File: config.mk
export PLATFORM = asap7
export DESIGN_NAME = ssb_tx_sequencer
export DESIGN_NICKNAME = d
export VERILOG_FILES = /design/src/rtl/ssb_tx_sequencer_pkg.sv /design/src/rtl/ssb_tx_sequencer_amp_ramp.sv /design/src/rtl/ssb_tx_sequencer.sv
export SDC_FILE = /design/constraint.sdc
export NUM_CORES = 1
export LEC_CHECK = 0
export CAP_MARGIN = 20
export CORE_AREA = 1 1 19.9 20.1
export CORNER = TC
export DETAILED_ROUTE_END_ITERATION = 8
export DIE_AREA = 0 0 20.9 21.1
export DONT_BUFFER_PORTS = 1
export GPL_TIMING_DRIVEN = 0
export HOLD_SLACK_MARGIN = 12.0
export PLACE_DENSITY_LB_ADDON = 0.15
export SETUP_SLACK_MARGIN = 40.0
export SYNTH_ARGS = -nofsm -noshare
export SYNTH_HDL_FRONTEND = slang
export SYNTH_SLANG_ARGS = --single-unit
File: constraint.sdc
# times in ps, capacitances in fF
create_clock -name clk -period 600 [get_ports clk]
set_clock_uncertainty 15 [all_clocks]
set_input_delay 150 -clock clk [delete_from_list [all_inputs] [get_ports clk]]
set_output_delay 150 -clock clk [all_outputs]
set_load 2 [all_outputs]
File: src/rtl/ssb_tx_sequencer_pkg.sv
// ssb_pkg: shared widths, sequencer state codes and IQ mode names for the SSB transmit path
package ssb_pkg;

    localparam int AMP_W   = 27;
    localparam int FREQ_W  = 18;
    localparam int PHASE_W = 14;
    localparam int IQ_W    = 2;

    typedef logic [2:0] state_t;

    localparam state_t ST_IDLE      = 3'd0;
    localparam state_t ST_WAKE      = 3'd1;
    localparam state_t ST_RAMP_UP   = 3'd2;
    localparam state_t ST_ON        = 3'd3;
    localparam state_t ST_RAMP_DOWN = 3'd4;
    localparam state_t ST_TAIL      = 3'd5;

    typedef enum logic [IQ_W-1:0] {
        IQ_OFF    = 2'd0,
        IQ_I_ONLY = 2'd1,
        IQ_Q_ONLY = 2'd2,
        IQ_BOTH   = 2'd3
    } iq_mode_e;

    // States in which the amplitude slew engine is running
    function automatic logic is_ramp(input state_t s);
        return s == ST_RAMP_UP || s == ST_ON || s == ST_RAMP_DOWN;
    endfunction

endpackage

File: src/rtl/ssb_tx_sequencer_amp_ramp.sv
// amp_ramp: amplitude register that slews toward a target one step per tick, clamped at the target
module amp_ramp
    import ssb_pkg::*;
#(
    parameter int RAMP_STEP = 65536,
    parameter int RAMP_DIV  = 16
) (
    input  logic             clk,
    input  logic             rst_n,
    input  logic             en,
    input  logic             restart,
    input  logic [AMP_W-1:0] target,
    output logic [AMP_W-1:0] amp,
    output logic             at_target
);

    localparam int TW = $clog2(RAMP_DIV + 1);
    localparam logic [AMP_W:0] STEP = (AMP_W + 1)'(RAMP_STEP);

    logic [TW-1:0] tick;
    logic          tick_hit;
    logic [AMP_W:0] amp_x, tgt_x, up, nxt;

    assign amp_x     = {1'b0, amp};
    assign tgt_x     = {1'b0, target};
    assign up        = amp_x + STEP;
    assign tick_hit  = tick == TW'(RAMP_DIV - 1);
    assign at_target = amp == target;

    // One extra bit of headroom so the step can never wrap before the clamp
    always_comb nxt = (amp_x < tgt_x) ? ((up > tgt_x) ? tgt_x : up)
                                      : ((amp_x >= tgt_x + STEP) ? amp_x - STEP : tgt_x);

    // Tick divider and amplitude update; restart realigns the divider without stepping
    always_ff @(posedge clk or negedge rst_n) begin
        if (!rst_n) begin
            tick <= '0;
            amp  <= '0;
        end else if (restart) begin
            tick <= '0;
        end else if (en) begin
            tick <= tick_hit ? '0 : tick + TW'(1);
            if (tick_hit) amp <= nxt[AMP_W-1:0];
        end
    end

endmodule

File: src/rtl/ssb_tx_sequencer.sv
// ssb_tx_sequencer: PTT sequencing of standby, amplitude ramps and retunes for ssb_modulator
module ssb_tx_sequencer
    import ssb_pkg::*;
#(
    parameter int WAKE_CYCLES = 1500,
    parameter int RAMP_STEP   = 65536,
    parameter int RAMP_DIV    = 16,
    parameter int TAIL_CYCLES = 100
) (
    input  logic               clk,
    input  logic               rst_n,
    input  logic               tx_req,
    input  logic [AMP_W-1:0]   amp_target,
    input  logic [FREQ_W-1:0]  freq_in,
    input  logic               freq_load,
    input  logic [PHASE_W-1:0] dphase_in,
    input  logic [IQ_W-1:0]    iq_in,
    output logic [AMP_W-1:0]   amplitude,
    output logic [FREQ_W-1:0]  ssb_freq,
    output logic [PHASE_W-1:0] delta_phase,
    output logic [IQ_W-1:0]    iq,
    output logic               stdby,
    output logic               tx_active,
    output logic               freq_pending
);

    localparam int WAIT_MAX = (WAKE_CYCLES > TAIL_CYCLES) ? WAKE_CYCLES : TAIL_CYCLES;
    localparam int CW = $clog2(WAIT_MAX + 1);

    state_t            state, next_state;
    logic [CW-1:0]     wait_cnt;
    logic [FREQ_W-1:0] pend_freq;
    logic [AMP_W-1:0]  ramp_target;
    logic              at_target, wait_done, ramp_restart, apply_freq;

    assign wait_done    = wait_cnt == CW'((state == ST_WAKE ? WAKE_CYCLES : TAIL_CYCLES) - 1);
    assign ramp_target  = (state == ST_RAMP_UP || state == ST_ON) ? amp_target : '0;
    assign ramp_restart = next_state != state && (next_state == ST_RAMP_UP || next_state == ST_RAMP_DOWN);
    assign apply_freq   = state == ST_RAMP_DOWN && at_target;

    amp_ramp #(.RAMP_STEP(RAMP_STEP), .RAMP_DIV(RAMP_DIV)) u_ramp (
        .clk       (clk),
        .rst_n     (rst_n),
        .en        (is_ramp(state)),
        .restart   (ramp_restart),
        .target    (ramp_target),
        .amp       (amplitude),
        .at_target (at_target)
    );

    // Sequencer transitions; a dropped request always wins over timers and ramps
    always_comb begin
        next_state = state;
        case (state)
            ST_IDLE:      next_state = tx_req ? ST_WAKE : ST_IDLE;
            ST_WAKE:      next_state = !tx_req ? ST_TAIL : (wait_done ? ST_RAMP_UP : ST_WAKE);
            ST_RAMP_UP:   next_state = !tx_req ? ST_RAMP_DOWN : (at_target ? ST_ON : ST_RAMP_UP);
            ST_ON:        next_state = (!tx_req || freq_pending) ? ST_RAMP_DOWN : ST_ON;
            ST_RAMP_DOWN: next_state = !at_target ? ST_RAMP_DOWN : (tx_req ? ST_RAMP_UP : ST_TAIL);
            ST_TAIL:      next_state = tx_req ? ST_RAMP_UP : (wait_done ? ST_IDLE : ST_TAIL);
            default:      next_state = ST_IDLE;
        endcase
    end

    // State, wake/tail counter and control outputs registered from the next state
    always_ff @(posedge clk or negedge rst_n) begin
        if (!rst_n) begin
            state       <= ST_IDLE;
            wait_cnt    <= '0;
            stdby       <= 1'b1;
            tx_active   <= 1'b0;
            iq          <= '0;
            delta_phase <= '0;
        end else begin
            state       <= next_state;
            wait_cnt    <= (next_state != state || !(state == ST_WAKE || state == ST_TAIL)) ? '0 : wait_cnt + CW'(1);
            stdby       <= next_state == ST_IDLE;
            tx_active   <= is_ramp(next_state);
            iq          <= (next_state == ST_ON) ? iq_in : IQ_OFF;
            delta_phase <= dphase_in;
        end
    end

    // Frequency goes straight through when unkeyed, otherwise waits for amplitude zero
    always_ff @(posedge clk or negedge rst_n) begin
        if (!rst_n) begin
            ssb_freq     <= '0;
            pend_freq    <= '0;
            freq_pending <= 1'b0;
        end else if (apply_freq) begin
            ssb_freq     <= freq_load ? freq_in : (freq_pending ? pend_freq : ssb_freq);
            freq_pending <= 1'b0;
        end else if (freq_load && is_ramp(state)) begin
            pend_freq    <= freq_in;
            freq_pending <= 1'b1;
        end else if (freq_load) begin
            ssb_freq     <= freq_in;
        end
    end

endmodule

# ---- Word-level counts from Yosys, hierarchy flattened
# Cells that the tools add are included.
dict set report op_classes {
  muxes 28
  addsub 6
  eq_ne 13
  n_reduce_logical 22
  bitwise_logic 2
  n_lt_le_gt_ge 3
}
# op n
set ops {}
lappend ops {{27-bit 2-to-1 mux} 4}
lappend ops {{18-bit 2-to-1 mux} 5}
lappend ops {{27-bit by 17-bit adder with 28-bit output (second input constant)} 2}
lappend ops {{27-bit by 28-bit >= comparator with 1-bit output} 1}
lappend ops {{28-bit by 27-bit greater-than comparator with 1-bit output} 1}
lappend ops {{27-bit == test} 1}
lappend ops {{27-bit less-than comparator} 1}
lappend ops {{27-bit by 17-bit subtractor with 27-bit output (second input constant)} 1}
lappend ops {{11-bit 2-to-1 mux} 2}
lappend ops {{3-bit 2-to-1 mux} 7}
lappend ops {{3-bit case mux with 6 select lines} 1}
lappend ops {{5-bit 2-to-1 mux} 3}
lappend ops {{3-bit by 2-bit == test with 1-bit output (second input constant)} 4}
lappend ops {{11-bit by 1-bit adder with 11-bit output (second input constant)} 1}
lappend ops {{11-bit == test} 1}
lappend ops {{11-bit by 1-bit subtractor with 11-bit output (second input constant)} 1}
lappend ops {{3-bit == test (second input constant)} 3}
lappend ops {{1-bit logical OR} 8}
lappend ops {{2-bit nonzero test} 4}
lappend ops {{3-bit zero test} 2}
lappend ops {{3-bit AND reduction} 2}
lappend ops {{5-bit by 1-bit adder with 5-bit output (second input constant)} 1}
lappend ops {{5-bit by 4-bit == test with 1-bit output (second input constant)} 1}
lappend ops {{1-bit 2-to-1 mux} 4}
lappend ops {{8 further kinds} 13}
dict set report totals {
  word_cells 85
  out_inout_bits 64
  register_bits 101
}

# ---- Longest topological paths before layout
dict set report logic_depth {
  word_depth 12
  ltp_mapped 15
}

# ---- By module
# A second synthesis with hierarchy kept.
dict set report hier_totals {
  hier_cells 876
  area_unflattened_um2 115.605
}
# module area_per_inst_um2 cells_per_inst instances seq_area_each_um2
set by_module_without_submodules {}
lappend by_module_without_submodules {amp_ramp 64.925 520 1 12.131}
lappend by_module_without_submodules {ssb_tx_sequencer 50.680 356 1 26.157}

# ---- Worst setup path before layout
# Ideal clock, no wire load.
dict set report synth_timing {
  path_type {input port to flip-flop}
  from {in amp_target[19]}
  to {reg u_ramp.amp[17]}
  setup_ps 28.3
  slack_ps 23.8
  path_buffers 2
  cell_stages 12
  required_time_ps 556.7
  arrival_ps 532.8
  path_cell_list {BUFx2 > INVx1 > OR5x1 > OR5x1 > NAND3x1 > AND5x1 > AND5x1 > NAND3x1 > NAND2x2 > BUFx3 > AOI211x1 > AOI221x1}
}
dict set report synth_between {
  elab_chain_len 10
  elab_cells_between_ends 20
}
# element line_no
set synth_lines {}
lappend synth_lines {{start: declaration} ssb_tx_sequencer.sv:13} ;# input logic [AMP_W-1:0] amp_target,
lappend synth_lines {{27-bit 2-to-1 mux (*)} ssb_tx_sequencer.sv:37} ;# assign ramp_target = (state == ST_RAMP_UP || state == ST_ON) ? amp_target : '0;
lappend synth_lines {{parallel branches: the longest is 9 deep, another holds 27-bit by 17-bit adder with 28-bit output} n/a}
lappend synth_lines {{end signal: assignment} ssb_tx_sequencer_amp_ramp.sv:43} ;# if (tick_hit) amp <= nxt[AMP_W-1:0];
lappend synth_lines {{end: declaration} ssb_tx_sequencer_amp_ramp.sv:13} ;# output logic [AMP_W-1:0] amp,
# Mark *: on every way between the ends.
# A chain may end at the register's enable or synchronous reset.

# ---- Worst setup path in the final report
dict set report layout_timing {
  from {reg state[1]}
  to {reg u_ramp.amp[22]}
}
dict set report layout_between {
  elab_chain_len 12
  elab_cells_between_ends 35
}
# element line_no
set layout_lines {}
lappend layout_lines {{start: declaration} ssb_tx_sequencer.sv:30} ;# state_t state, next_state;
lappend layout_lines {{start signal: assignment} ssb_tx_sequencer.sv:75} ;# state <= next_state;
lappend layout_lines {{parallel branches: the longest is 12 deep, another holds 27-bit by 17-bit adder with 28-bit output} n/a}
# Parallel ways; which one is timed is not known.

==> impl_metrics.json <==
{
  "status": "complete, no violations",
  "ir_drop_mv": 1.83,
  "yosys.area_share.adder_pct": 0.743,
  "firstDrtPassIters": 4,
  "path_clk_slew_ps": 39,
  "drt_iter0_markers": 221,
  "htree_levels": 3,
  "track_usage_pct": 8.74,
  "synth_seq_cells": 101,
  "relSlewSlack_pct": 31.5,
  "vias": 9515,
  "synth_ff_type": "DFFASRHQNx1",
  "synthArstFlopShare_pct": 100,
  "cp-start-kind": "register",
  "grt_start_max_net_pins": 102,
  "cts_hold_buffers": 0,
  "grt_setup_unrepaired": "false",
  "grt_busiest_layer": "M2",
  "wl_m2_mm": 1.26,
  "m4_usage_pct": 2.72,
  "cap_violations": 0,
  "cp.required_ps": 656,
  "path_class": "reg -> reg",
  "grt_overflow": 0,
  "die_area_um2": 441,
  "cts_inserted_buffers": 9,
  "port_buffers": 0,
  "grt_pass1_wl_mm": 4.81,
  "synth_xor_area_share_pct": 5.35,
  "start_util_pct": 34.7,
  "rows": 70,
  "route.detailed.drc": 0,
  "fp.dieH_um": 21.1,
  "end_kind": "register",
  "cts_sinks": 101,
  "grt_pass1_vias": 8378,
  "yosysTopAreaCell": "DFFASRHQNx1",
  "synth_compound_gate_area_share_pct": 28.2,
  "tns_ps": 0,
  "hpwl_mm": 2.44,
  "cts_tree": "done",
  "clockBufferDepth": 2,
  "routed_wl_mm": 3.26,
  "place.gp.congestion": 0.581,
  "n_antenna_cell": 0,
  "grt_use_m2_pct": 19.7,
  "worstMarginPinSlew_ps": 219,
  "syn-cell-area_um2": 124,
  "fin_ws_ps": 51.1,
  "leakage_nw": 110,
  "antenna_left": 0,
  "ys_top_cells_by_count": "DFFASRHQNx1 (101), INVx1 (100), OA21x2 (91)",
  "core-area_um2": 356,
  "synth_top_area_share_pct": 31.0,
  "io_pins": 129,
  "synthCells": 945,
  "syn_avg_cell_area_um2": 0.131,
  "finalCritPeriodShare_pct": 91.5,
  "hp-class": "in -> async",
  "finalPower_mw": 0.891,
  "yosysMostFrequentCell": "DFFASRHQNx1",
  "drive_gt1_share_pct": 33.9,
  "yosys.area_share.simple_pct": 26.7,
  "finalNetCount": 1138,
  "yosysWarnings": 1,
  "cts-root-buf": "BUFx4",
  "synth_comb_area_leader": "compound AO/OA/AOI/OAI gates",
  "wl_m4_um": 279,
  "min_period_ps": 549,
  "area_growth_pct": 11.5,
  "grt_use_m3_pct": 17.8,
  "synthTopCellsByArea": "DFFASRHQNx1 (31%), OA21x2 (7.5%), NAND2x1 (4.8%)",
  "vias_per_cell": 7.81,
  "power_density_mw_per_mm2": 6470,
  "yosysSeqAreaShare_pct": 31.0,
  "pre_cts_ws_ps": -11.2,
  "critPathArrivalTime_ps": 605,
  "hold_viol": 0,
  "path_max_fanout": 10,
  "wl_per_cell_um": 2.67,
  "slew_violations": 0,
  "wl_m3_mm": 1.61,
  "die_w_um": 20.9,
  "clock.fmax_mhz": 1820,
  "setup_viol": 0,
  "clock_latency_ps": 74,
  "ys_types": 45
}
==> critical path: stages, from the launching register on <==
cell and delay, ps:
DFFASRHQNx1 75, BUFx3 28, BUFx3 30, OR3x1 38, AO222x2 48, OR4x1 42, OR5x1 54, OA21x2 37
OA211x2 42, AO21x2 46, BUFx6f 31, OR2x2 25, OA211x2 31
==> registers in the layout, indices dropped and copies added (netlist names) <==
name,flops
state,3
iq,2
u_ramp.amp,27
stdby,1
pend_freq,18
wait_cnt,11
freq_pending,1
ssb_freq,18
u_ramp.tick,5
delta_phase,14
tx_active,1
==> cell usage in the layout (no fill, tap or decap), types with 7 or more instances in the layout <==
cell type    Yosys  layout
AND2x2          39      39
AND3x1          62      60
AND4x1          14      13
AND5x1           7       7
AO211x2          8       8
AO21x1          58      58
AO22x1           7       7
AO31x2           8       8
AOI211x1        12      12
AOI21x1          7       7
AOI221x1         9       9
AOI22x1          7       7
BUFx2           60      41
BUFx3            8      28
BUFx4            0       9
BUFx6f           3      15
DFFASRHQNx1    101     101
INVx1          100      98
MAJx2            7       7
NAND2x1         68      68
NOR2x1          38      38
NOR3x1          10       9
OA211x2         21      21
OA21x2          91      91
OA31x2          10      10
OAI21x1         10      10
OR2x2           12      12
OR3x1           42      41
OR4x1           32      32
OR5x1           14      13
TIEHIx1          1     101
XNOR2x2         35      35
==> power breakdown <==
group / switching, mW / leakage, nW / total (mW) / internal, mW
logic: 0.273 / 90.2 / 0.496 / 0.222
registers: 0.0375 / 17.2 / 0.270 / 0.232
clock network: 0.0876 / 2.39 / 0.126 / 0.0381
total: 0.398 / 110 / 0.891 / 0.493
==> what timing repair did <==
action,CTS,global route
endpoints found under the setup margin,63,54
gates resized for setup,8,17
pin swaps,2,6
gates cloned,1,1
setup buffers,9,5
hold endpoints to repair,0,0
==> cell families after synthesis <==
logic type,after synthesis
flip-flops,101
AO/OA/AOI/OAI,277
XOR/XNOR,41
AND/OR/NAND/NOR,346
other,1
adder cells (fa/ha/maj),7
buffers and inverters,172
==> cell type report <==
type                    count  area [um^2]
fillers                  1813          218
inverters                 101         4.46
clock buffers               9        0.919
well taps                 140         4.08
flip-flops and latches    101         38.3
multi-input cells         672         75.8
tie cells                 101         4.42
repair buffers             16         1.92
clock inverters             7         1.56
plain buffers              71         6.37
==> path summary, 6_finish.rpt <==
kind                            slack, ps             end  cells past startpoint            from
worst max register to register         51  u_ramp.amp[22]                     12        state[1]
worst min-delay path                   32   u_ramp.amp[5]                      0           rst_n
max in group asynchronous             430           stdby                      1           rst_n
min in group clk                       37  delta_phase[7]                      0    dphase_in[7]
worst max-delay path                   51  u_ramp.amp[22]                     12        state[1]
worst min register to register         48  u_ramp.tick[4]                      2  u_ramp.tick[4]
==> through the flow <==
| step | instances | hold WS, ps | util (%) | cell area [um^2] |
|---|---|---|---|---|
| 6_report | 1218 | 31.6 | 38.7 | 138 |
| 5_1_grt | 1218 | 23.0 | 38.7 | 138 |
| 4_1_cts | 1211 | 24.7 | 38.2 | 136 |
| 3_5_place_dp | 1185 | 48.7 | 37.3 | 133 |
| 3_3_place_gp | 1185 | 49.9 | 37.3 | 133 |
| 2_1_floorplan | 1045 | 46.9 | - | 129 |
==> per-layer routing <==
layer,vias to the layer above,part of all wire (%)
M1,3517,-
M2,5411,39
M3,479,49
M4,106,8.6
M5,2,3.2
M6,0,0
M7,-,0
Note: power is estimated with default switching activity, not from simulation.
